### src/rtl/tm1637_responder.sv
// Device-side TM1637 CLK/DIO responder: decodes start/stop, LSB-first bytes and ACKs,
// executes data/address/display commands into a digit RAM, and answers key-scan reads.
module tm1637_responder #(
    parameter int SYNC_STAGES = 2,
    parameter int NUM_DIGITS  = 6
) (
    input  logic       clk_50M,
    input  logic       rst_n,
    input  logic       tm_clk_in,
    input  logic       tm_dio_in,
    output logic       dio_oe,
    input  logic [7:0] key_data,
    input  logic [2:0] rd_addr,
    output logic [7:0] rd_data,
    output logic       display_on,
    output logic [2:0] brightness,
    output logic       frame_done,
    output logic       cmd_err
);

    typedef enum logic [2:0] {IDLE, RX_BYTE, RX_ACK, TX_BYTE, TX_ACK, WAIT_STOP} state_t;
    typedef enum logic [1:0] {FK_IGNORE, FK_ADDR, FK_DISCARD} frame_kind_t;

    localparam logic [3:0] DEPTH = 4'(NUM_DIGITS);

    logic [SYNC_STAGES-1:0] clk_sync_reg, dio_sync_reg;
    logic        clk_prev_reg, dio_prev_reg;
    state_t      state_reg, state_next;
    frame_kind_t frame_kind_reg, frame_kind_next;
    logic [3:0]  bit_cnt_reg, bit_cnt_next;
    logic [7:0]  rx_byte_reg, rx_byte_next;
    logic [7:0]  tx_byte_reg, tx_byte_next;
    logic [3:0]  ptr_reg, ptr_next;
    logic        first_byte_reg, first_byte_next;
    logic        acked_reg, acked_next;
    logic        fixed_reg, fixed_next;
    logic        dio_oe_reg, dio_oe_next;
    logic        display_on_reg, display_on_next;
    logic [2:0]  brightness_reg, brightness_next;
    logic        frame_done_reg, frame_done_next;
    logic        cmd_err_reg, cmd_err_next;

    logic        ram_we;
    logic [2:0]  ram_waddr;
    logic [7:0]  ram_wdata;
    logic [NUM_DIGITS-1:0][7:0] digits;

    logic clk_s, dio_s, clk_rise, clk_fall, start_det, stop_det;

    assign clk_s     = clk_sync_reg[SYNC_STAGES-1];
    assign dio_s     = dio_sync_reg[SYNC_STAGES-1];
    assign clk_rise  = clk_s & ~clk_prev_reg;
    assign clk_fall  = ~clk_s & clk_prev_reg;
    // A DIO edge only counts as start/stop when CLK was high in both samples
    assign start_det = clk_s & clk_prev_reg & ~dio_s & dio_prev_reg;
    assign stop_det  = clk_s & clk_prev_reg & dio_s & ~dio_prev_reg;

    always_ff @(posedge clk_50M or negedge rst_n) begin
        if (!rst_n) begin
            clk_sync_reg   <= '0;
            dio_sync_reg   <= '0;
            clk_prev_reg   <= 1'b0;
            dio_prev_reg   <= 1'b0;
            state_reg      <= IDLE;
            frame_kind_reg <= FK_IGNORE;
            bit_cnt_reg    <= '0;
            rx_byte_reg    <= '0;
            tx_byte_reg    <= '0;
            ptr_reg        <= '0;
            first_byte_reg <= 1'b0;
            acked_reg      <= 1'b0;
            fixed_reg      <= 1'b0;
            dio_oe_reg     <= 1'b0;
            display_on_reg <= 1'b0;
            brightness_reg <= '0;
            frame_done_reg <= 1'b0;
            cmd_err_reg    <= 1'b0;
        end else begin
            clk_sync_reg   <= {clk_sync_reg[SYNC_STAGES-2:0], tm_clk_in};
            dio_sync_reg   <= {dio_sync_reg[SYNC_STAGES-2:0], tm_dio_in};
            clk_prev_reg   <= clk_s;
            dio_prev_reg   <= dio_s;
            state_reg      <= state_next;
            frame_kind_reg <= frame_kind_next;
            bit_cnt_reg    <= bit_cnt_next;
            rx_byte_reg    <= rx_byte_next;
            tx_byte_reg    <= tx_byte_next;
            ptr_reg        <= ptr_next;
            first_byte_reg <= first_byte_next;
            acked_reg      <= acked_next;
            fixed_reg      <= fixed_next;
            dio_oe_reg     <= dio_oe_next;
            display_on_reg <= display_on_next;
            brightness_reg <= brightness_next;
            frame_done_reg <= frame_done_next;
            cmd_err_reg    <= cmd_err_next;
        end
    end

    always_comb begin
        state_next      = state_reg;
        frame_kind_next = frame_kind_reg;
        bit_cnt_next    = bit_cnt_reg;
        rx_byte_next    = rx_byte_reg;
        tx_byte_next    = tx_byte_reg;
        ptr_next        = ptr_reg;
        first_byte_next = first_byte_reg;
        acked_next      = acked_reg;
        fixed_next      = fixed_reg;
        dio_oe_next     = dio_oe_reg;
        display_on_next = display_on_reg;
        brightness_next = brightness_reg;
        frame_done_next = 1'b0;
        cmd_err_next    = 1'b0;
        ram_we          = 1'b0;
        ram_waddr       = ptr_reg[2:0];
        ram_wdata       = rx_byte_reg;

        if (stop_det) begin
            state_next      = IDLE;
            dio_oe_next     = 1'b0;
            frame_done_next = acked_reg;
        end else if (start_det) begin
            state_next      = RX_BYTE;
            bit_cnt_next    = '0;
            first_byte_next = 1'b1;
            acked_next      = 1'b0;
            frame_kind_next = FK_IGNORE;
            dio_oe_next     = 1'b0;
        end else begin
            case (state_reg)
                RX_BYTE: begin
                    if (clk_rise && bit_cnt_reg < 4'd8) begin
                        rx_byte_next[bit_cnt_reg[2:0]] = dio_s;
                        bit_cnt_next = bit_cnt_reg + 4'd1;
                    end else if (clk_fall && bit_cnt_reg == 4'd8) begin
                        state_next  = RX_ACK;
                        dio_oe_next = 1'b1;
                    end
                end
                RX_ACK: begin
                    // ACK is held low through the 9th clock; the byte takes effect on its falling edge
                    if (clk_fall) begin
                        state_next      = RX_BYTE;
                        dio_oe_next     = 1'b0;
                        acked_next      = 1'b1;
                        first_byte_next = 1'b0;
                        bit_cnt_next    = '0;
                        if (first_byte_reg) begin
                            case (rx_byte_reg[7:6])
                                2'b01: begin
                                    fixed_next = rx_byte_reg[2];
                                    if (rx_byte_reg[1]) begin
                                        state_next   = TX_BYTE;
                                        tx_byte_next = key_data;
                                        dio_oe_next  = ~key_data[0];
                                        bit_cnt_next = 4'd1;
                                    end
                                end
                                2'b11: begin
                                    ptr_next = {1'b0, rx_byte_reg[2:0]};
                                    if ({1'b0, rx_byte_reg[2:0]} >= DEPTH) begin
                                        cmd_err_next    = 1'b1;
                                        frame_kind_next = FK_DISCARD;
                                    end else begin
                                        frame_kind_next = FK_ADDR;
                                    end
                                end
                                2'b10: begin
                                    display_on_next = rx_byte_reg[3];
                                    brightness_next = rx_byte_reg[2:0];
                                end
                                default: begin
                                    cmd_err_next = 1'b1;
                                    state_next   = WAIT_STOP;
                                end
                            endcase
                        end else if (frame_kind_reg == FK_ADDR) begin
                            if (ptr_reg < DEPTH) begin
                                ram_we = 1'b1;
                                if (!fixed_reg) ptr_next = ptr_reg + 4'd1;
                            end else begin
                                cmd_err_next = 1'b1;
                            end
                        end
                    end
                end
                TX_BYTE: begin
                    if (clk_fall) begin
                        if (bit_cnt_reg < 4'd8) begin
                            dio_oe_next  = ~tx_byte_reg[bit_cnt_reg[2:0]];
                            bit_cnt_next = bit_cnt_reg + 4'd1;
                        end else begin
                            dio_oe_next = 1'b0;
                            state_next  = TX_ACK;
                        end
                    end
                end
                TX_ACK: begin
                    if (clk_fall) state_next = WAIT_STOP;
                end
                default: ;
            endcase
        end
    end

    genvar gi;
    generate
        for (gi = 0; gi < NUM_DIGITS; gi++) begin : g_digit
            logic [7:0] digit_reg;
            always_ff @(posedge clk_50M or negedge rst_n) begin
                if (!rst_n) digit_reg <= '0;
                else if (ram_we && ram_waddr == 3'(gi)) digit_reg <= ram_wdata;
            end
            assign digits[gi] = digit_reg;
        end
    endgenerate

    always_comb begin
        rd_data = '0;
        for (int i = 0; i < NUM_DIGITS; i++) begin
            if (rd_addr == 3'(i)) rd_data = digits[i];
        end
    end

    assign dio_oe     = dio_oe_reg;
    assign display_on = display_on_reg;
    assign brightness = brightness_reg;
    assign frame_done = frame_done_reg;
    assign cmd_err    = cmd_err_reg;

endmodule

### config.mk
export PLATFORM = ihp-sg13g2
export DESIGN_NAME = tm1637_responder
export DESIGN_NICKNAME = d
export VERILOG_FILES = /design/src/rtl/tm1637_responder.sv
export SDC_FILE = /design/constraint.sdc
export NUM_CORES = 1
export LEC_CHECK = 0
export BUFFER_PORTS_ARGS = -buffer_cell sg13g2_buf_4
export CORE_ASPECT_RATIO = 1.2
export CORE_UTILIZATION = 35
export DETAILED_ROUTE_END_ITERATION = 8
export GPL_TIMING_DRIVEN = 0
export PLACE_DENSITY = 0.53
export SLEW_MARGIN = 25
export SYNTH_ARGS = -nofsm -noshare
export SYNTH_HDL_FRONTEND = slang
export SYNTH_SLANG_ARGS = --single-unit
### constraint.sdc
create_clock -name clk_50M -period 1.7 [get_ports clk_50M]
set_clock_uncertainty 0.15 [all_clocks]
set_input_delay 0.17 -clock clk_50M [delete_from_list [all_inputs] [get_ports clk_50M]]
set_output_delay 0.17 -clock clk_50M [all_outputs]
set_load 0.02 [all_outputs]
==> Yosys cells after proc, flatten, opt, wreduce, memory -nomap -nowiden <==
Index checks and enable logic that the tools add are counted.
{ "totals": {"ff_bits": 93, "latch_bits": 0, "ram_bits": 0, "mem_bits_ro": 0, "output_inout_bits": 15, "mem_count": 0} }
{ "classes": {"addsub": 2, "mul": 0, "div": 0, "n_lt_le_gt_ge": 5, "n_eq_ne": 31, "n_shift": 0, "mux": 77, "n_bitwise": 15, "reduce_logical": 32} }
{ "ops": {"columns": ["operator", "n"], "rows": [
  ["8-bit two-way mux", 6],
  ["4-bit two-way mux", 10],
  ["1-bit two-way mux", 37],
  ["3-bit two-way mux", 9],
  ["4-bit != test (second input constant)", 6],
  ["3-bit by 2-bit == test with 1-bit output (second input constant)", 6],
  ["6-bit AND reduction", 3],
  ["3-bit == test (second input constant)", 5],
  ["2-bit two-way mux", 7],
  ["7-bit AND reduction", 2],
  ["3-bit != test (second input constant)", 4],
  ["3-bit one-hot mux with 4 select lines", 1],
  ["4-bit one-hot mux with 3 select lines", 1],
  ["2-bit nonzero test", 6],
  ["5-bit AND reduction", 2],
  ["3-bit by 1-bit == test with 1-bit output (second input constant)", 3],
  ["1-bit logical AND", 9],
  ["4-bit by 1-bit adder with 4-bit output (second input constant)", 2],
  ["8-bit bitwise mux", 1],
  ["1-bit inverter", 8],
  ["8-bit AND reduction", 1],
  ["1-bit bitwise AND", 7],
  ["3-bit logical NOT", 2],
  ["3-bit one-hot mux with 2 select lines", 1],
  ["20 further kinds", 23]
]} }

==> Depth between registers and ports, before layout <==
Gate-level depths: netlist (run 1).
{ "depth": {"ltp_word": 9, "ltp_mapped": 9, "ltp_nobuf": 6} }

==> Worst setup path after synthesis (run 1) <==
Ideal clock, no wire load.
{ "synth_path": {"path_kind": "register -> register", "from": "reg state_reg[2]", "to": "reg g_digit[0].digit_reg[6]", "setup_time_ns": 0.122, "arrival_ns": 1.124, "required_time_ns": 1.428, "setup_slack_ns": 0.303, "path_stages_with_launch": 10, "n_path_buf": 3, "synth_period_minus_slack_ns": 1.397, "cell_sequence": "dfrbpq_1 > buf_8 > nand2b_2 > nor2_2 > and2_1 > buf_8 > nand2_2 > nor4_2 > buf_8 > mux2_1"} }
{ "synth_via": {"elab_chain_cells": 5} }
{ "synth_rtl": {"columns": ["item", "line_no", "source"], "rows": [
  ["start: declaration", "28", "state_t state_reg, state_next;"],
  ["start signal: assignment", "83", "state_reg <= state_next;"],
  ["3-bit by 2-bit == test with 1-bit output", "131", "case (state_reg)"],
  ["1-bit two-way mux", "131", null],
  ["1-bit two-way mux", "123", "end else if (start_det) begin"],
  ["1-bit two-way mux", "119", "if (stop_det) begin"],
  ["1-bit logical AND", "213", "else if (ram_we && ram_waddr == 3'(gi)) digit_reg <= ram_wdata;"],
  ["end signal: assignment", "213", null],
  ["end: declaration", "210", "logic [7:0] digit_reg;"]
]} }
No other way between the ends.
A chain may end at the register's enable or synchronous reset.

==> Worst setup path after layout (run 1) <==
{ "layout_path": {"from": "reg state_reg[2]", "to": "reg g_digit[0].digit_reg[7]"} }
Same word-level chain as after synthesis.

==> metrics, run 1 <==
Via density 6.40; slowest CP cell dfrbpq_1; Total Wirelength 14,700 um; IO Pins 30; MaxCap Viol Count 0; mean post-synth cell area 20.5 sq um; largest net degree at the start of global routing 17; Max-slew headroom 89.4%; Distinct cells, synth 33; Total GRT Usage 5.88%; layout cell share with drive strength beyond 1 14.4%; worst min path class flip-flop to flip-flop; FMAX 644 MHz; crit path max fanout 8; Leak 906 nW; CTS tree built; Synth Register Bits 93; Critical Path Max Stage Delay 0.18 ns; Worst-path clk slew 0.03 ns; commonest non-fill, non-tap cell in the layout dfrbpq_1; XOR/XNOR Fraction of Synth Area 0%; part of the cycle the worst path needs 91.4%; routability congestion estimate 0.484; Routed Antenna Nets 0; GRT Metal2 Usage 14.8%; total CTS buffers 17; GR Util Metal4 0%; Reg power frac 51.1%; Simple-Gate Fraction of Synth Area 12.6%; initial antenna violation count 0; DR pass1 iterations 4; Comb power frac 16.9%; Net Sw Frac 20.7%; Longest Clk Path Bufs 2; synthesized cell area 8280 sq um; worst path bufs/invs 4; Post-Place Setup Slack -0.0629 ns; DIE WIDTH 175 um; compound-cell area share of the yosys netlist 8.39%; sequential share of the synthesized area 55.1%; clk sink count 93; core footprint 23,200 sq um; Root Buffer buf_8; starting density of the core 35.6%; die area 35,700 sq um; IO buf count 29; final hold vios 0; Crit. End Element flip-flop; crit path cell chain buf_8, buf_2, nand2b_2, nor2_2, and2_1, buf_8, nand2_2, nor4_2, buf_8, mux2_1; HPWL after DPL 11,000 um; gr busiest metal Metal2; Clock Latency Late Sink 0.29 ns; Synth Instances 404; Worst VDD drop 0.00437 V; failing checks max-fanout violations; grt ovf 0; Pwr Density 648 nW/um^2; fin crit period 1.55 ns; max-slew violations 0; Clk pwr share 32.0%; Final TNS setup 0 ns; FP Rows 44; n_taps 0; critical path class flip-flop to flip-flop; global-route wire length before repair 23,600 um; final setup margin 0.146 ns; commonest cells after routing, fill and taps aside dfrbpq_1 (93), mux2_1 (84), buf_1 (56), buf_4 (33), o21ai_1 (25); YS warnings 1; n_diodes 0; Final Setup Violations 0; number of global-route vias before repair 3,469; Area growth syn-to-layout 19.9%; dpl cell area 8940 sq um; main combinational cell family by area after synthesis multiplexers; NetSw 1.33 mW; P_int 5.10 mW; critical path launch point type flip-flop; max FFs per register 48; Final nets 514; Residual DRC 0; RSZ-0062 raised after global routing no; outcome complete, but fails checks; initial DRC count 155; design area 9920 sq um; htree depth 4; cell mode on critical path buf_8; CP top delay family simple AND/OR/NAND/NOR gates; Post-Syn Nets 419; routed len/inst 29.4 um; WP data required 1.72 ns; slew at the pin closest to its max-slew limit 0.265 ns; Die Span Y 203 um; critical path arrival 1.57 ns; Vias 3,199; mux contribution to synthesized area 18.9%; max-fanout violation count 1; Filler Cells Inserted 1,340; Metal3 Track Usage GR 9.26%
[logic make-up after synthesis]
kind of cell / after synthesis
AO/OA/AOI/OAI: 68
buffers and inverters: 46
flip-flops: 93
multiplexers: 85
AND/OR/NAND/NOR: 112
[layout make-up]
class                           instances  area, sq um  area share, %
Timing Repair Buffer                   76          871           8.78
Clock buffer                           17          749           7.55
Multi-Input combinational cell        265         3300           33.3
Clock inverter                          3         16.3          0.165
Sequential cell                        93         4560           45.9
Buffer                                 33          356           3.58
Inverter                               13         70.8          0.713
[path summary, 6_finish.rpt]
kind,startpoint,to,slack [ns],depth (start not counted)
max reg2reg,state_reg[2],g_digit[0].digit_reg[7],0.15,10
min,clk_sync_reg[0],clk_sync_reg[1],0.04,0
min reg2reg,clk_sync_reg[0],clk_sync_reg[1],0.04,0
max in group asynchronous,rst_n,g_digit[0].digit_reg[4],0.58,5
max,state_reg[2],g_digit[0].digit_reg[7],0.15,10
min in group asynchronous,rst_n,g_digit[3].digit_reg[1],0.25,3
[synth_stat cells]
cell type	count	area, sq um
a21o_1	6	76.2
a21oi_1	16	145
a21oi_2	1	14.5
a221oi_1	4	58.1
a22oi_1	16	174
and2_1	4	36.3
and2_2	1	10.9
and3_1	4	50.8
buf_1	21	152
buf_2	3	27.2
buf_4	5	72.6
buf_8	4	94.3
dfrbpq_1	93	4560
inv_1	13	70.8
mux2_1	84	1520
mux4_1	1	38.1
nand2_1	22	160
nand2_2	2	21.8
nand2b_1	9	81.6
nand2b_2	1	14.5
nand3_1	14	127
nand4_1	4	43.5
nor2_1	18	131
nor2_2	2	21.8
nor2b_1	12	109
nor3_1	6	54.4
nor3_2	2	32.7
nor4_1	2	21.8
nor4_2	3	65.3
o21ai_1	25	227
or2_1	4	36.3
or3_1	1	12.7
or4_1	1	14.5
[power by group through the flow]
stage / registers, mW / logic (mW) / clock network, mW
2_1_floorplan: 3.30 / 0.715 / 0
3_5_place_dp: 3.31 / 1.05 / 0
6_report: 3.28 / 1.09 / 2.06
3_3_place_gp: 3.31 / 0.986 / 0
4_1_cts: 3.28 / 1.09 / 2.09
5_1_grt: 3.30 / 1.21 / 2.18
[worst reg2reg max path, stage delays in order (launching register included)]
cell,delay (ns)
dfrbpq_1,0.18
buf_8,0.08
buf_2,0.10
nand2b_2,0.13
nor2_2,0.09
and2_1,0.12
buf_8,0.08
nand2_2,0.07
nor4_2,0.13
buf_8,0.14
mux2_1,0.16
[stage by stage]
step	hold WS, ns	cells	utilization (%)	power [mW]
after floorplan	0.0336	404	-	4.02
after global placement	0.0341	433	37.4	4.29
after detailed placement	0.0342	467	38.5	4.37
final	0.0419	500	42.7	6.43
after CTS	0.0423	499	42.6	6.46
after global routing	0.0514	500	42.7	6.69
[per-layer routing]
layer	wire length, um	vias up	part of all wire [%]
Metal1	-	1702	-
Metal2	7870	1460	54
Metal3	6620	37	45
Metal4	192	0	1.3
Metal5	0	-	0
[what timing repair did]
item | CTS | global route
endpoints found under the setup margin | 25 | 8
pin swaps | 1 | 1
hold buffers | 10 | 0
setup buffers | 2 | 1
gates resized for setup | 0 | 2
hold endpoints to repair | 11 | 0
Power figures use the tool's default switching activity.
==> run 2, diff against run 1 <==
Settings changed: PLACE_DENSITY 0.53 to not set.
==> metrics, run 2 (same netlist as run 1, synthesis figures left out) <==
Residual DRC 0 (unchanged); Critical Path Max Stage Delay 0.18 ns (about the same); Leak 910 nW (was 906 nW); max-slew violations 0 (unchanged); max-fanout violation count 1 (unchanged); initial DRC count 130 (was 155); routed len/inst 28.6 um (was 29.4 um); critical path arrival 1.63 ns (was 1.57 ns); critical path class flip-flop to flip-flop (unchanged); clk sink count 93 (unchanged); Setup crit start state_reg[2] (unchanged); Worst VDD drop 0.00764 V (was 0.00437 V); IO Pins 30 (unchanged); crit path max fanout 8 (unchanged); grt ovf 0 (unchanged); slew at the pin closest to its max-slew limit 0.331 ns (was 0.265 ns); Max-slew headroom 86.8% (was 89.4%); FP Rows 44 (unchanged); slowest CP cell dfrbpq_1 (unchanged); part of the cycle the worst path needs 94.8% (was 91.4%); failing checks max-fanout violations (unchanged); commonest non-fill, non-tap cell in the layout dfrbpq_1 (unchanged); die area 35,700 sq um (unchanged); HPWL after DPL 10,500 um (was 11,000 um); Final Setup Violations 0 (unchanged); Crit. End Element flip-flop (unchanged); Die Span Y 203 um (unchanged); Longest Clk Path Bufs 2 (unchanged); RSZ-0062 raised after global routing no (unchanged); global-route wire length before repair 22,500 um (was 23,600 um); total CTS buffers 17 (unchanged); commonest cells after routing, fill and taps aside dfrbpq_1 (93), mux2_1 (84), buf_1 (57), buf_4 (35), o21ai_1 (25) (was dfrbpq_1 (93), mux2_1 (84), buf_1 (56), buf_4 (33), o21ai_1 (25)); CTS tree built (unchanged); cell mode on critical path buf_8 (unchanged); fin crit period 1.61 ns (was 1.55 ns); max FFs per register 48 (unchanged); Total Wirelength 14,300 um (was 14,700 um); final hold vios 0 (unchanged); design area 9900 sq um (was 9920 sq um); Clock Latency Late Sink 0.29 ns (about the same); initial antenna violation count 0 (unchanged); MaxCap Viol Count 0 (unchanged); Pwr Density 652 nW/um^2 (was 648 nW/um^2); largest net degree at the start of global routing 17 (unchanged); DIE WIDTH 175 um (unchanged); routability congestion estimate 0.473 (was 0.484); Total GRT Usage 5.50% (was 5.88%); final setup margin 0.0891 ns (was 0.146 ns); htree depth 4 (unchanged); Root Buffer buf_8 (unchanged); CP top delay family simple AND/OR/NAND/NOR gates (unchanged); Worst-path clk slew 0.03 ns (about the same); n_taps 0 (unchanged); Util after Layout 42.6% (was 42.7%); Filler Cells Inserted 1,330 (was 1,340); outcome complete, but fails checks (unchanged); dpl cell area 8930 sq um (was 8940 sq um); IO buf count 29 (unchanged); Final nets 514 (unchanged); Vias 3,243 (was 3,199); layout cell share with drive strength beyond 1 14.2% (was 14.4%); Via density 6.49 (was 6.40); Post-Place Setup Slack 0.0147 ns (was -0.0629 ns); hold wc startpoint dio_sync_reg[0] (was clk_sync_reg[0]); DR pass1 iterations 4 (unchanged); critical path launch point type flip-flop (unchanged); Area growth syn-to-layout 19.6% (was 19.9%); FMAX 621 MHz (was 644 MHz); Routed Antenna Nets 0 (unchanged); core footprint 23,200 sq um (unchanged); reg2reg start state_reg[2] (unchanged); WP data required 1.72 ns (about the same); crit path cell chain buf_8, buf_4, nand2b_2, nor2_2, and2_1, buf_8, nand2_2, nor4_2, buf_8, mux2_1 (was buf_8, buf_2, nand2b_2, nor2_2, and2_1, buf_8, nand2_2, nor4_2, buf_8, mux2_1); starting density of the core 35.6% (unchanged); Final TNS setup 0 ns (unchanged); worst min path class flip-flop to flip-flop (unchanged); n_diodes 0 (unchanged); number of global-route vias before repair 3,451 (was 3,469); worst path bufs/invs 4 (unchanged); total power 6.45 mW (was 6.43 mW)
-- run 2: cell types whose count changed in the layout (fill, tap and decap cells not counted) --
cell	before	now
buf_4	33	35
buf_2	4	3
buf_1	56	57
buf_8	7	5
-- run 2: cell type report --
class / instances / area [sq um] / share of cell area, %
flip-flops and latches: 93 / 4560 / 46.0
multi-input cells: 265 / 3300 / 33.4
repair buffers: 76 / 860 / 8.69
clock buffers: 17 / 749 / 7.57
plain buffers: 33 / 347 / 3.50
inverters: 13 / 70.8 / 0.715
clock inverters: 3 / 16.3 / 0.165
-- run 2: metrics by stage --
step           hold WS (ns)  instances
5_1_grt              0.0436        500
4_1_cts              0.0421        495
6_report             0.0417        500
2_1_floorplan        0.0336        404
3_3_place_gp         0.0351        433
3_5_place_dp         0.0342        465
-- run 2: path summary, 6_finish.rpt --
path	to	slack, ns	cells after the start
min in group asynchronous	ram_wdata[7]	0.14	2
worst max-delay path	g_digit[0].digit_reg[4]	0.09	10
worst max register to register	g_digit[0].digit_reg[4]	0.09	10
worst min-delay path	dio_sync_reg[1]	0.04	0
worst min register to register	dio_sync_reg[1]	0.04	0
max in group asynchronous	bit_cnt_reg[2]	0.68	4
-- run 2: layer usage --
metal	routed length, um	vias up	GRT usage, %
Metal3	6260	54	8.60
Metal1	-	1691	-
Metal2	7710	1498	13.9
Metal5	0	-	0
Metal4	324	0	0.0629
-- run 2: worst register-to-register path: cells and delay by family, from the launching register on --
family        cells  stage delay (ns)
simple gates      5             0.62
buf+inv           4             0.39
mux               1             0.16
flops             1             0.18
-- run 2: power breakdown --
part,switching [mW],internal (mW)
Clock,0.649,1.41
Sequential,0.0653,3.22
Combinational,0.624,0.480
-- run 2: timing repair --
item | CTS | global route
setup buffers | 0 | 5
hold buffers | 10 | 0
endpoints found under the hold margin | 10 | 0
endpoints found under the setup margin | 0 | 52
resized for setup | 0 | 2
==> run 3, diff against run 2 <==
--- a/config.mk
+++ b/config.mk
@@ -9,5 +9,6 @@
 export CORE_ASPECT_RATIO = 1.2
-export CORE_UTILIZATION = 35
+export CORE_UTILIZATION = 55
 export DETAILED_ROUTE_END_ITERATION = 8
 export GPL_TIMING_DRIVEN = 0
+export PLACE_DENSITY = 0.76
 export SLEW_MARGIN = 25
--- a/constraint.sdc
+++ b/constraint.sdc
@@ -4,2 +4,2 @@
 set_output_delay 0.17 -clock clk_50M [all_outputs]
-set_load 0.02 [all_outputs]
+set_load 0.1 [all_outputs]
==> metrics, run 3 (same netlist as run 1, synthesis figures left out) <==
core footprint 14,700 sq um (was 23,200 sq um); Longest Clk Path Bufs 2 (unchanged); starting density of the core 56.2% (was 35.6%); IO Pins 30 (unchanged); P_int 4.41 mW (was 5.11 mW); worst min path class flip-flop to flip-flop (unchanged); cell mode on critical path buf_8 (unchanged); slowest CP cell dfrbpq_1 (unchanged); routability congestion estimate 0.481 (was 0.473); critical path arrival 1.66 ns (was 1.63 ns); Worst-path clk slew 0.03 ns (about the same); NetSw 1.29 mW (was 1.34 mW); crit path max fanout 8 (unchanged); Post-Place Setup Slack -0.0235 ns (was 0.0147 ns); hold path cells 0 (unchanged); final hold vios 0 (unchanged); critical path depth 10 (unchanged); largest net degree at the start of global routing 17 (unchanged); design area 9560 sq um (was 9900 sq um); max FFs per register 48 (unchanged); max-fanout violation count 1 (unchanged); Die Span Y 169 um (was 203 um); initial DRC count 222 (was 130); Final nets 514 (unchanged); R2R cell count 10 (unchanged); worst path bufs/invs 4 (unchanged); Reg power frac 57.6% (was 50.9%); critical path class flip-flop to flip-flop (unchanged); MaxCap Viol Count 0 (unchanged); RSZ-0062 raised after global routing no (unchanged); Total GRT Usage 8.29% (was 5.50%); max-slew violations 0 (unchanged); layout cell share with drive strength beyond 1 14.6% (was 14.2%); Critical Path Max Stage Delay 0.18 ns (about the same); HPWL after DPL 10,400 um (was 10,500 um); dpl cell area 8940 sq um (was 8930 sq um); DR pass1 iterations 4 (unchanged); Clock Latency Late Sink 0.34 ns (was 0.29 ns); Net Sw Frac 22.7% (was 20.8%); Area growth syn-to-layout 15.5% (was 19.6%); grt ovf 0 (unchanged); commonest cells after routing, fill and taps aside dfrbpq_1 (93), mux2_1 (84), buf_1 (54), buf_4 (36), o21ai_1 (25) (was dfrbpq_1 (93), mux2_1 (84), buf_1 (57), buf_4 (35), o21ai_1 (25)); final setup margin 0.109 ns (was 0.0891 ns); non-filler cells, final 500 (unchanged); Clk pwr share 21.8% (was 32.0%); Routed Antenna Nets 0 (unchanged); Leak 387 nW (was 910 nW); fin crit period 1.59 ns (was 1.61 ns); WP data required 1.77 ns (was 1.72 ns); Via density 6.67 (was 6.49); Max-slew headroom 87.3% (was 86.8%); Filler Cells Inserted 707 (was 1,330); CTS tree built (unchanged); n_diodes 0 (unchanged); Crit. End Element flip-flop (unchanged); FP Rows 35 (was 44); outcome complete, but fails checks (unchanged); Comb power frac 20.6% (was 17.1%); failing checks max-fanout violations (unchanged); initial antenna violation count 0 (unchanged); n_taps 0 (unchanged); clk sink count 93 (unchanged); crit path cell chain buf_8, buf_4, nand2b_2, nor2_2, and2_1, buf_8, nand2_2, nor4_2, buf_8, mux2_1 (unchanged); CP top delay family simple AND/OR/NAND/NOR gates (unchanged); DIE WIDTH 147 um (was 175 um); Residual DRC 0 (unchanged); Pwr Density 596 nW/um^2 (was 652 nW/um^2); total CTS buffers 17 (unchanged); htree depth 4 (unchanged); critical path launch point type flip-flop (unchanged); FMAX 628 MHz (was 621 MHz); total power 5.70 mW (was 6.45 mW); slew at the pin closest to its max-slew limit 0.318 ns (was 0.331 ns); Root Buffer buf_4 (was buf_8); Post-Place Cells 467 (was 465); number of global-route vias before repair 3,453 (was 3,451); IO buf count 29 (unchanged); routed len/inst 28.5 um (was 28.6 um); part of the cycle the worst path needs 93.6% (was 94.8%); Total Wirelength 14,300 um (about the same); Worst VDD drop 0.00739 V (was 0.00764 V); die area 24,900 sq um (was 35,700 sq um); commonest non-fill, non-tap cell in the layout dfrbpq_1 (unchanged); global-route wire length before repair 23,200 um (was 22,500 um); Final Setup Violations 0 (unchanged); Vias 3,334 (was 3,243)
-- run 3: per-stage QoR --
step / TNS, ns / hold slack [ns] / utilization, %
floorplan: 0 / 0.0336 / -
detailed placement: -0.159 / 0.0386 / 60.7
global placement: 0 / 0.0340 / 59.0
CTS: 0 / 0.00262 / 64.6
global route: 0 / 0.0518 / 64.9
finish: 0 / 0.0471 / 64.9
-- run 3: worst reg2reg max path: stages, from the launching register on --
cell	delay, ns
dfrbpq_1	0.18
buf_8	0.08
buf_4	0.09
nand2b_2	0.13
nor2_2	0.09
and2_1	0.12
buf_8	0.09
nand2_2	0.08
nor4_2	0.18
buf_8	0.14
mux2_1	0.16
-- run 3: path summary, 6_finish.rpt --
path	slack [ns]	from	endpoint
max in group asynchronous	0.47	rst_n	g_digit[1].digit_reg[4]
min in group asynchronous	0.38	rst_n	g_digit[3].digit_reg[5]
min reg2reg	0.05	clk_sync_reg[0]	clk_sync_reg[1]
min	0.05	clk_sync_reg[0]	clk_sync_reg[1]
max reg2reg	0.11	state_reg[2]	g_digit[1].digit_reg[0]
max	0.11	state_reg[2]	g_digit[1].digit_reg[0]
-- run 3: layout make-up --
cell class | count | area [sq um] | share of cell area, %
sequential | 93 | 4560 | 47.7
inverter | 13 | 70.8 | 0.740
multi-input combinational | 265 | 3300 | 34.6
clock buffer | 17 | 392 | 4.10
timing repair buffer | 76 | 873 | 9.13
buffer | 33 | 347 | 3.63
clock inverter | 3 | 16.3 | 0.171
-- run 3: per-layer routing --
| metal | track usage (%) | routed length [um] | up-vias |
|---|---|---|---|
| Metal1 | - | - | 1695 |
| Metal2 | 23.2 | 8130 | 1552 |
| Metal3 | 11.2 | 5640 | 87 |
| Metal4 | 0.261 | 489 | 0 |
| Metal5 | 0 | 0 | - |
-- run 3: power by group through the flow --
stage | logic, mW | registers [mW] | clock network [mW]
6_report | 1.17 | 3.28 | 1.24
5_1_grt | 1.29 | 3.29 | 1.35
4_1_cts | 1.14 | 3.28 | 1.26
3_5_place_dp | 1.11 | 3.31 | 0
3_3_place_gp | 1.02 | 3.31 | 0
2_1_floorplan | 0.729 | 3.35 | 0
-- run 3: repair_timing --
action                                 CTS  global route
setup buffers                            1             1
hold buffers                            10             1
setup endpoints to repair               24            51
pin swaps                                0             2
endpoints found under the hold margin   11             2
gates resized for setup                  0             3
